File: src/rtl/alu_pkg.sv
// alu_pkg: shared ALU opcode constants, one-hot select type and shift-class predicate
package alu_pkg;
    localparam int PA_W = 15;
    typedef logic [PA_W-1:0] pa_sel_t;
    localparam logic [3:0] OP_NOP = 4'd0, OP_ADD = 4'd1, OP_ADC = 4'd2, OP_SUB = 4'd3,
                           OP_SBC = 4'd4, OP_NOT = 4'd5, OP_AND = 4'd6, OP_NLAND = 4'd7,
                           OP_RLC = 4'd8, OP_RL = 4'd9, OP_SLA = 4'd10, OP_RRC = 4'd11,
                           OP_RR = 4'd12, OP_SRA = 4'd13, OP_SRL = 4'd14, OP_ILLEGAL = 4'd15;
    function automatic logic is_shift(input logic [3:0] op);
        return op[3] && op != OP_ILLEGAL;
    endfunction
endpackage

File: src/rtl/alu_op_onehot.sv
// alu_op_onehot: 4-to-15 one-hot opcode decoder; opcode 15 flags illegal and decodes as NOP
module alu_op_onehot
    import alu_pkg::*;
(
    input  logic [3:0] op,
    output pa_sel_t    sel,
    output logic       illegal
);
    assign illegal = op == OP_ILLEGAL;
    assign sel     = illegal ? pa_sel_t'(1) : pa_sel_t'(1) << op;
endmodule

File: src/rtl/alu_op_issuer.sv
// alu_op_issuer: valid/ready ALU opcode sequencer driving registered one-hot PA_* strobes
// ALU_ISSUE_ILLEGAL_TRAP_EN: trap opcode 15 into a sticky Illegal flag instead of issuing NOP
module alu_op_issuer
    import alu_pkg::*;
#(
    parameter int COUNT_W = 4
) (
    input  logic               CLK,
    input  logic               notRST,
    input  logic               OpValid,
    input  logic [3:0]         OpCode,
    input  logic [COUNT_W-1:0] OpCount,
    output logic               OpReady,
    input  logic               Stall,
    output logic               PA_NOP,
    output logic               PA_ADD,
    output logic               PA_ADC,
    output logic               PA_SUB,
    output logic               PA_SBC,
    output logic               PA_NOT,
    output logic               PA_AND,
    output logic               PA_NLAND,
    output logic               PA_RLC,
    output logic               PA_RL,
    output logic               PA_SLA,
    output logic               PA_RRC,
    output logic               PA_RR,
    output logic               PA_SRA,
    output logic               PA_SRL,
    output logic               Step,
    output logic               Done,
    output logic               Busy
`ifdef ALU_ISSUE_ILLEGAL_TRAP_EN
    ,
    output logic               Illegal
`endif
);
    localparam logic [0:0] IDLE = 1'b0, ISSUE = 1'b1;
`ifdef ALU_ISSUE_ILLEGAL_TRAP_EN
    localparam bit TRAP_EN = 1'b1;
`else
    localparam bit TRAP_EN = 1'b0;
`endif
    logic [0:0]         state;
    logic [COUNT_W-1:0] cnt;
    pa_sel_t            pa, sel;
    logic               op_illegal, last, accept, trap;

    alu_op_onehot u_dec (.op(OpCode), .sel(sel), .illegal(op_illegal));

    assign Busy   = state == ISSUE;
    assign Step   = Busy && !Stall;
    assign last   = Step && cnt == '0;
    assign Done   = last;
    assign accept = OpValid && OpReady;
    assign trap   = accept && op_illegal && TRAP_EN;
    assign {PA_SRL, PA_SRA, PA_RR, PA_RRC, PA_SLA, PA_RL, PA_RLC, PA_NLAND,
            PA_AND, PA_NOT, PA_SBC, PA_SUB, PA_ADC, PA_ADD, PA_NOP} = pa;

`ifdef ALU_ISSUE_ILLEGAL_TRAP_EN
    assign OpReady = !Illegal && (state == IDLE || last);
    always_ff @(posedge CLK or negedge notRST)
        if (!notRST)
            Illegal <= 1'b0;
        else if (trap)
            Illegal <= 1'b1;
`else
    assign OpReady = state == IDLE || last;
`endif

    // A trapped opcode is consumed but issues nothing, so it behaves like an end of operation.
    always_ff @(posedge CLK or negedge notRST)
        if (!notRST) begin
            state <= IDLE;
            cnt   <= '0;
            pa    <= '0;
        end else if (accept && !trap) begin
            state <= ISSUE;
            pa    <= sel;
            cnt   <= is_shift(OpCode) ? OpCount : '0;
        end else if (last || trap) begin
            state <= IDLE;
            pa    <= '0;
        end else if (Step) begin
            cnt   <= cnt - 1'b1;
        end
endmodule
File: config.mk
export PLATFORM = asap7
export DESIGN_NAME = alu_op_issuer
export DESIGN_NICKNAME = d
export VERILOG_FILES = /design/src/rtl/alu_pkg.sv /design/src/rtl/alu_op_onehot.sv /design/src/rtl/alu_op_issuer.sv
export SDC_FILE = /design/constraint.sdc
export NUM_CORES = 1
export LEC_CHECK = 0
export BUFFER_PORTS_ARGS = -buffer_cell BUFx3_ASAP7_75t_R
export CAP_MARGIN = 20
export CORE_ASPECT_RATIO = 1.75
export CORE_MARGIN = 0.75
export CORE_UTILIZATION = 40
export CORNER = TC
export CTS_CLUSTER_SIZE = 28
export DETAILED_ROUTE_END_ITERATION = 10
export GPL_TIMING_DRIVEN = 0
export PLACE_DENSITY = 0.72
export REMOVE_ABC_BUFFERS = 1
export SLEW_MARGIN = 40
export SYNTH_ARGS = -nofsm -noshare
export SYNTH_HDL_FRONTEND = slang
export SYNTH_SLANG_ARGS = --single-unit
File: constraint.sdc
# times in ps, capacitances in fF
create_clock -name CLK -period 358 [get_ports CLK]
set_clock_uncertainty 15 [all_clocks]
set_input_delay 53.7 -clock CLK [delete_from_list [all_inputs] [get_ports CLK]]
set_output_delay 53.7 -clock CLK [all_outputs]
set_load 10 [all_outputs]
# Word level (Yosys, flattened, before mapping)
# Index checks and enable logic that the tools add are counted.
# op_classes
add_sub_neg	1
n_eq_ne	3
shifts	1
n_mux	9
n_bitwise	1
reduce_logical	10
# op_table
op	n
$mux 15	3
$mux 4	4
$shl 1x4->15 const A	1
$eq 4x4->1 const B	1
$logic_and 1x1->1	4
$logic_not 4->1	1
$ne 4x4->1 const B	1
$reduce_bool 2->1	2
$sub 4x1->4 const B	1
$mux 1	2
$ne 2x1->1 const B	1
$reduce_and 2->1	1
$logic_not 1->1	1
$logic_or 1x1->1	1
$not 1->1	1
# totals
register_bits	20
input_bits	12
output_inout_bits	19
word_cells	28

# Longest topological paths before layout
# Gate-level depths: netlist (run 1).
# logic_depth
ltp_word	7
mapped_depth	5
ltp_nobuf	4

# Hierarchy
# From an unflattened synthesis (run 1), not the netlist that was laid out.
# unflattened
cells_unflattened	116
area_unflattened_um2	16.665
# by_module_without_submodules
mod	n_inst	cells_per_inst	area_each_um2	seq_area_each_um2
alu_op_issuer	1	90	14.201	7.582
alu_op_onehot	1	26	2.464	0.000

# Worst setup path before layout (run 1)
# OpenSTA, ideal clock, no wires.
# synth_timing
kind	flip-flop to flip-flop
start	reg state (netlist: Busy)
end	reg pa[0]
setup_ps	23.4
t_arrival_ps	234.6
required_time_ps	319.6
slack_ps	84.9
stages_incl_launch_ff	5
n_path_buf	0
period_less_slack_ps	273.1
cell_sequence	DFFASRHQNx1 NOR2x1 AND2x6 NOR2x2 AO32x1
# synth_between
elab_chain_cells	5
elab_cells_between_ends	7
cone_classes	mux: 1; bitwise: 1; reduce/logical: 5
# synth_rtl
item	line	source
start, declared	alu_op_issuer.sv:44	logic [0:0] state;
start signal, assigned	alu_op_issuer.sv:74	state <= IDLE;
start signal, assigned	alu_op_issuer.sv:78	state <= ISSUE;
start signal, assigned	alu_op_issuer.sv:82	state <= IDLE;
$logic_and 1x1->1 (*)	alu_op_issuer.sv:52	assign Step = Busy && !Stall;
net Step	alu_op_issuer.sv:30	output logic Step,
$logic_and 1x1->1 (*)	alu_op_issuer.sv:53	assign last = Step && cnt == '0;
net Done	alu_op_issuer.sv:31	output logic Done,
$logic_or 1x1->1	alu_op_issuer.sv:68	assign OpReady = state == IDLE || last;
$logic_and 1x1->1	alu_op_issuer.sv:55	assign accept = OpValid && OpReady;
$mux 15 or $reduce_bool 2->1 (tied branches)	n/a	
end signal, assigned	alu_op_issuer.sv:79	pa <= sel;
end, declared	alu_op_issuer.sv:46	pa_sel_t pa, sel;
# Mark *: on every way through the listed nets, which the timed path passes. The rest lies on a longest branch.
# A chain may end at the register's enable or synchronous reset.

# Final worst setup path (run 1)
# layout_timing
start	reg cnt[0]
end	out OpReady
# layout_between
elab_chain_cells	3
# layout_rtl
item	line	source
start, declared	alu_op_issuer.sv:45	logic [COUNT_W-1:0] cnt;
start signal, assigned	alu_op_issuer.sv:80	cnt <= is_shift(OpCode) ? OpCount : '0;
start signal, assigned	alu_op_issuer.sv:85	cnt <= cnt - 1'b1;
$logic_not 4->1	alu_op_issuer.sv:53	
$logic_and 1x1->1	alu_op_issuer.sv:53	
$logic_or 1x1->1	alu_op_issuer.sv:68	
end, declared	alu_op_issuer.sv:13	output logic OpReady,
# Every way passes these cells.

==> impl_results.md, run 1 <==
* Status: completed
* WP data arrival at 256 ps
* Post-DRT Antenna Nets at 0
* Area delta synth->final at 33.4%
* I/O Buffers at 30
* Hold Vio Cnt, Final at 0
* YS warnings at 1
* Detail Placement HPWL at 240 µm
* Area after DPL at 20.4 µm²
* Crit path max-delay family: flip-flops
* Pre-CTS setup slack at 90.6 ps
* I/O pin count at 31
* Max incr delay on CP at 76 ps
* Worst reg2reg startpoint: cnt[0]
* # H-tree levels at 1
* Final hold slack at 1.11 ps
* Achievable Freq at 3080 MHz
* Total grt overflow at 0
* CP cell instances: AND4x2, AO21x1, BUFx3
* Gr usage total at 0.0651
* Post-synth top area cell: DFFASRHQNx1
* Post-route design area at 20.9 µm²
* Routed vias at 1,114
* LEAKAGE at 14.7 nW
* DR pass1 iterations at 2
* Root buffer cell: BUFx2
* Share of post-route cells with drive strength above 1 at 0.348
* Max_slew headroom at 0.681
* R2r endpoint: cnt[2]
* Clk slew on worst S/H paths at 35 ps
* Stages on worst setup path at 3
* Netlist Area Pre-Place at 15.7 µm²
* Max-slew violations at 0
* Actual slew at the worst max-slew pin at 102 ps
* Largest net degree at the start of global routing at 21
* Placer congestion estimate at 0.462
* Row cnt at 30
* Drt total wl at 285 µm
* Largest cells by area after synthesis: DFFASRHQNx1 (48%), INVx1 (7.5%), OAI22x1 (7.4%), AO32x1 (5.2%), NAND3x2 (3.7%)
* Nets at 168
* Inserted Diodes at 0
* PwrDens at 15,800 nW/µm²
* CP endpoint: OpReady
* Worst path slowest cell: DFFASRHQNx1
* #FFs+latches synth at 20
* FF-to-FF path depth at 4
* Post-synthesis sequential area ratio at 0.484
* Syn Area/Cell at 0.149 µm²
* Filler cells at 217
* Initial Util at 0.411
* Worst skew pair latency at 47 ps
* Setup crit start kind: register
* DRC viols at 0
* Tmin final at 325 ps
* Unrepaired setup endpoints after global routing: false
* Critical Path RT at 289 ps
* Crit path capture type: output pin
* Avg WL per Cell at 1.33 µm
* Initial DRC count at 16
* Power, Total at 0.330 mW
* Fin crit share at 0.908
* First-pass GRT wire length at 498 µm
* Internal reg-to-reg setup slack at 97 ps
* Clk sinks at 20
* Worst VDD drop at 0.00542 V
* Fin Setup TNS at 0 ps
* Worst setup path start: cnt[0]
* Setup Crit Path Kind: register to output pin
* Core area at 38.1 µm²
* Synth cell types at 27
* DIE HEIGHT at 9.78 µm
* CP bufs+invs at 1
* Setup violations, final at 0
* DIE AREA at 60.9 µm²
* Vias in the first global route at 1,158
* Max clock buf depth at 2
* Vias per cell at 5.18
* Die X-Extent at 6.23 µm
* Min-Delay Path Class: input pin to async pin
* Post-cts sizing count at 0
* Syn Inst Count at 105
* Share of the synthesized area in the top cell type at 0.484
* CTS tree: done
* Max_cap viols at 0
* CTS Buf Count at 3
* CP Max Fanout at 6
* Final worst slack at 33.0 ps
## cell families after synthesis
group / Yosys count / synth area share
AOI/OAI and AO/OA: 27 / 0.217
buffers and inverters: 31 / 0.103
other: 1 / 0.00279
and+or+nand+nor: 25 / 0.182
xor gates and xnor gates: 1 / 0.0102
DFF: 20 / 0.484
## flip-flops by register name, indices dropped and copies added (netlist names)
name and cells:
cnt 4, pa 15, Busy 1
## stage by stage
stage,cells,utilization
final,215,0.549
after CTS,215,0.549
after detailed placement,210,0.537
after floorplan,120,-
after global placement,210,0.537
after global routing,215,0.549
## final cells by class
cell class | instances | area [µm²] | area share
sequential | 20 | 7.58 | 0.363
multi-input combinational | 53 | 6.42 | 0.307
timing repair buffer | 31 | 2.70 | 0.129
tap | 60 | 1.75 | 0.0837
inverter | 27 | 1.18 | 0.0565
tie | 20 | 0.875 | 0.0419
clock buffer | 4 | 0.394 | 0.0188
## worst reg2reg max path, delay by kind of cell (launching register included)
family	cells	stage delay, ps
AND/OR/NAND/NOR	2	89
flip-flops	1	76
AO/OA/AOI/OAI	2	70
## layer usage
metal | vias up | wire (µm) | GRT usage
M1 | 425 | - | -
M2 | 607 | 85 | 0.125
M3 | 62 | 157 | 0.139
M4 | 20 | 26 | 0.0209
M5 | 0 | 15 | 0.0294
M6 | 0 | 0 | 0
M7 | - | 0 | 0
## cell usage after synthesis
| cell | instances |
|---|---|
| NOR2x2 | 1 |
| AO221x2 | 1 |
| TIEHIx1 | 1 |
| NAND2x1 | 3 |
| XOR2x2 | 1 |
| AND2x6 | 1 |
| AOI21x1 | 2 |
| OAI22x1 | 8 |
| BUFx6f | 2 |
| AO32x1 | 7 |
| OR2x2 | 2 |
| OR4x2 | 1 |
| AND2x2 | 3 |
| AO31x2 | 1 |
| NOR2x1 | 3 |
| NAND3x2 | 2 |
| OA21x2 | 1 |
| INVx1 | 27 |
| OAI21x1 | 1 |
| OR3x1 | 1 |
| AO21x2 | 3 |
| NAND2x2 | 1 |
| AO21x1 | 3 |
| AND3x1 | 6 |
| BUFx2 | 2 |
| DFFASRHQNx1 | 20 |
| AND4x2 | 1 |
## cell usage in the layout, fill, tap and decap left out, types with 2 or more instances in the layout
cell / netlist / final
BUFx3: 0 / 30
INVx1: 27 / 27
DFFASRHQNx1: 20 / 20
TIEHIx1: 1 / 20
OAI22x1: 8 / 8
AO32x1: 7 / 7
AND3x1: 6 / 6
BUFx2: 2 / 4
NOR2x1: 3 / 3
AO21x1: 3 / 3
AND2x2: 3 / 3
NAND2x1: 3 / 3
AO21x2: 3 / 3
OR2x2: 2 / 2
NAND3x2: 2 / 2
AOI21x1: 2 / 2
## power by group
group | switching (mW) | leakage, nW | internal, mW
logic | 0.125 | 11.3 | 0.0666
registers | 0.0167 | 3.03 | 0.0834
clock network | 0.0199 | 0.443 | 0.0180
total | 0.161 | 14.7 | 0.168
## worst min path at each step
stage	start	end	slack, ps	cells after the start
after CTS	notRST	cnt[2]	3	2
after floorplan	notRST	Busy	18	0
after detailed placement	pa[14]	pa[14]	43	1
after global placement	pa[13]	pa[13]	42	1
final	notRST	cnt[2]	1	2
after global routing	notRST	cnt[2]	0.7	2
## timing repair
item | in CTS | in global routing
endpoints found under the hold margin | 20 | 0
setup buffers | 0 | 0
hold buffers | 1 | 0
Power figures use the tool's default switching activity.
==> run 2: changes to the inputs <==
- CTS_CLUSTER_SIZE: 28 -> 25
- PLACE_DENSITY: 0.72 -> 0.68
==> impl_results.md, run 2 (synthesis results as in run 1) <==
* FF-to-FF path depth at 4
* Routed vias at 1,100
* Crit path capture type: output pin
* Status: completed
* CP cell instances: AND4x2, AO21x1, BUFx3
* Sw Share at 0.503
* Initial Util at 0.411
* Register area at 7.58 µm²
* Achievable Freq at 3080 MHz
* Max reg flops at 15
* Largest net degree at the start of global routing at 21
* R2r endpoint: cnt[2]
* DIE HEIGHT at 9.78 µm
* Worst reg2reg startpoint: cnt[0]
* Max_slew headroom at 0.681
* Setup Crit Path Kind: register to output pin
* Comb pwr share at 0.601
* Post-cts sizing count at 0
* Internal reg-to-reg setup slack at 98 ps
* Tmin final at 325 ps
* CP bufs+invs at 1
* Drt total wl at 290 µm
* CTS Buf Count at 3
* Avg WL per Cell at 1.36 µm
* Max clock buf depth at 2
* Setup violations, final at 0
* DIE AREA at 60.9 µm²
* Row cnt at 30
* I/O Buffers at 30
* Min-Delay Path Class: input pin to async pin
* Core area at 38.1 µm²
* Root buffer cell: BUFx2
* Int Pwr at 0.159 mW
* Total grt overflow at 0
* Area delta synth->final at 32.3%
* # Post-CTS Setup Buffers at 0
* Unrepaired setup endpoints after global routing: false
* Post-DRT Antenna Nets at 0
* Fin Setup TNS at 0 ps
* Max_cap viols at 0
* DR pass1 iterations at 2
* Worst skew pair latency at 45 ps
* Actual slew at the worst max-slew pin at 102 ps
* Hold Vio Cnt, Final at 0
* Clk slew on worst S/H paths at 33 ps
* DRC viols at 0
* CTS tree: done
* Share of post-route cells with drive strength above 1 at 0.344
* WP data arrival at 256 ps
* Most common cell after layout, fill and taps aside: BUFx3
* I/O pin count at 31
* Initial DRC count at 17
* PwrDens at 15,400 nW/µm²
* Multi-input gate area at 6.42 µm²
* Inserted Diodes at 0
* Detail Placement HPWL at 235 µm
* Gr usage total at 0.0650
* Worst setup path start: cnt[0]
* Commonest non-fill, non-tap cells in the layout: BUFx3 (30), INVx1 (27), DFFASRHQNx1 (20), TIEHIx1 (20), OAI22x1 (8)
* Die X-Extent at 6.23 µm
* Worst VDD drop at 0.00451 V
* Fin crit share at 0.908
* Nets at 168
* Clock group share of total power at 0.087
* Crit path max-delay family: flip-flops
* Vias in the first global route at 1,159
* # hold bufs at CTS at 1
* First-pass GRT wire length at 491 µm
* Worst path slowest cell: DFFASRHQNx1
* Power, Total at 0.319 mW
* Flop pwr share at 0.312
* Placer congestion estimate at 0.498
* Max incr delay on CP at 76 ps
* Vias per cell at 5.14
* # H-tree levels at 1
* Clk sinks at 20
* Net Sw Power at 0.161 mW
* CP Max Fanout at 6
* Setup crit start kind: register
* Filler cells at 221
* LEAKAGE at 14.5 nW
* Largest register by flop count: pa
* Critical Path RT at 289 ps
* Max-slew violations at 0
run 2: area by class of cell:
class,count,share of cell area
Clock buffer,3,0.0106
Tie cell,20,0.0422
Multi-Input combinational cell,53,0.310
Tap cell,60,0.0844
Sequential cell,20,0.366
Inverter,27,0.0570
Timing Repair Buffer,31,0.130
run 2: worst max path at each step:
stage	endpoint	cells past startpoint
4_1_cts	OpReady	3
6_report	OpReady	3
3_3_place_gp	OpReady	3
3_5_place_dp	OpReady	3
5_1_grt	OpReady	3
2_1_floorplan	pa[0]	4
run 2: layer usage:
| layer | GRT usage | wire length [µm] | vias to the layer above |
|---|---|---|---|
| M5 | 0.0274 | 12 | 0 |
| M2 | 0.129 | 90 | 594 |
| M7 | 0 | 0 | - |
| M3 | 0.140 | 160 | 63 |
| M1 | - | - | 424 |
| M4 | 0.0172 | 26 | 19 |
| M6 | 0 | 0 | 0 |
run 2: power by group through the flow:
stage                     clock (mW)  combinational (mW)  sequential (mW)
after global placement             0               0.191            0.102
after CTS                     0.0281               0.193            0.100
after floorplan                    0               0.150           0.0997
after detailed placement           0               0.192            0.102
after global routing          0.0298               0.199            0.102
final                         0.0277               0.192           0.0997
run 2: through the flow:
step	std cells	util	setup WS, ps	hold WS (ps)	instance area [µm²]
global route	214	0.544	23.7	5.47	20.7
finish	214	0.544	33.0	4.99	20.7
floorplan	120	-	84.9	17.5	16.1
detailed placement	210	0.537	88.8	42.6	20.4
CTS	214	0.544	32.3	5.56	20.7
global placement	210	0.537	91.5	42.1	20.4
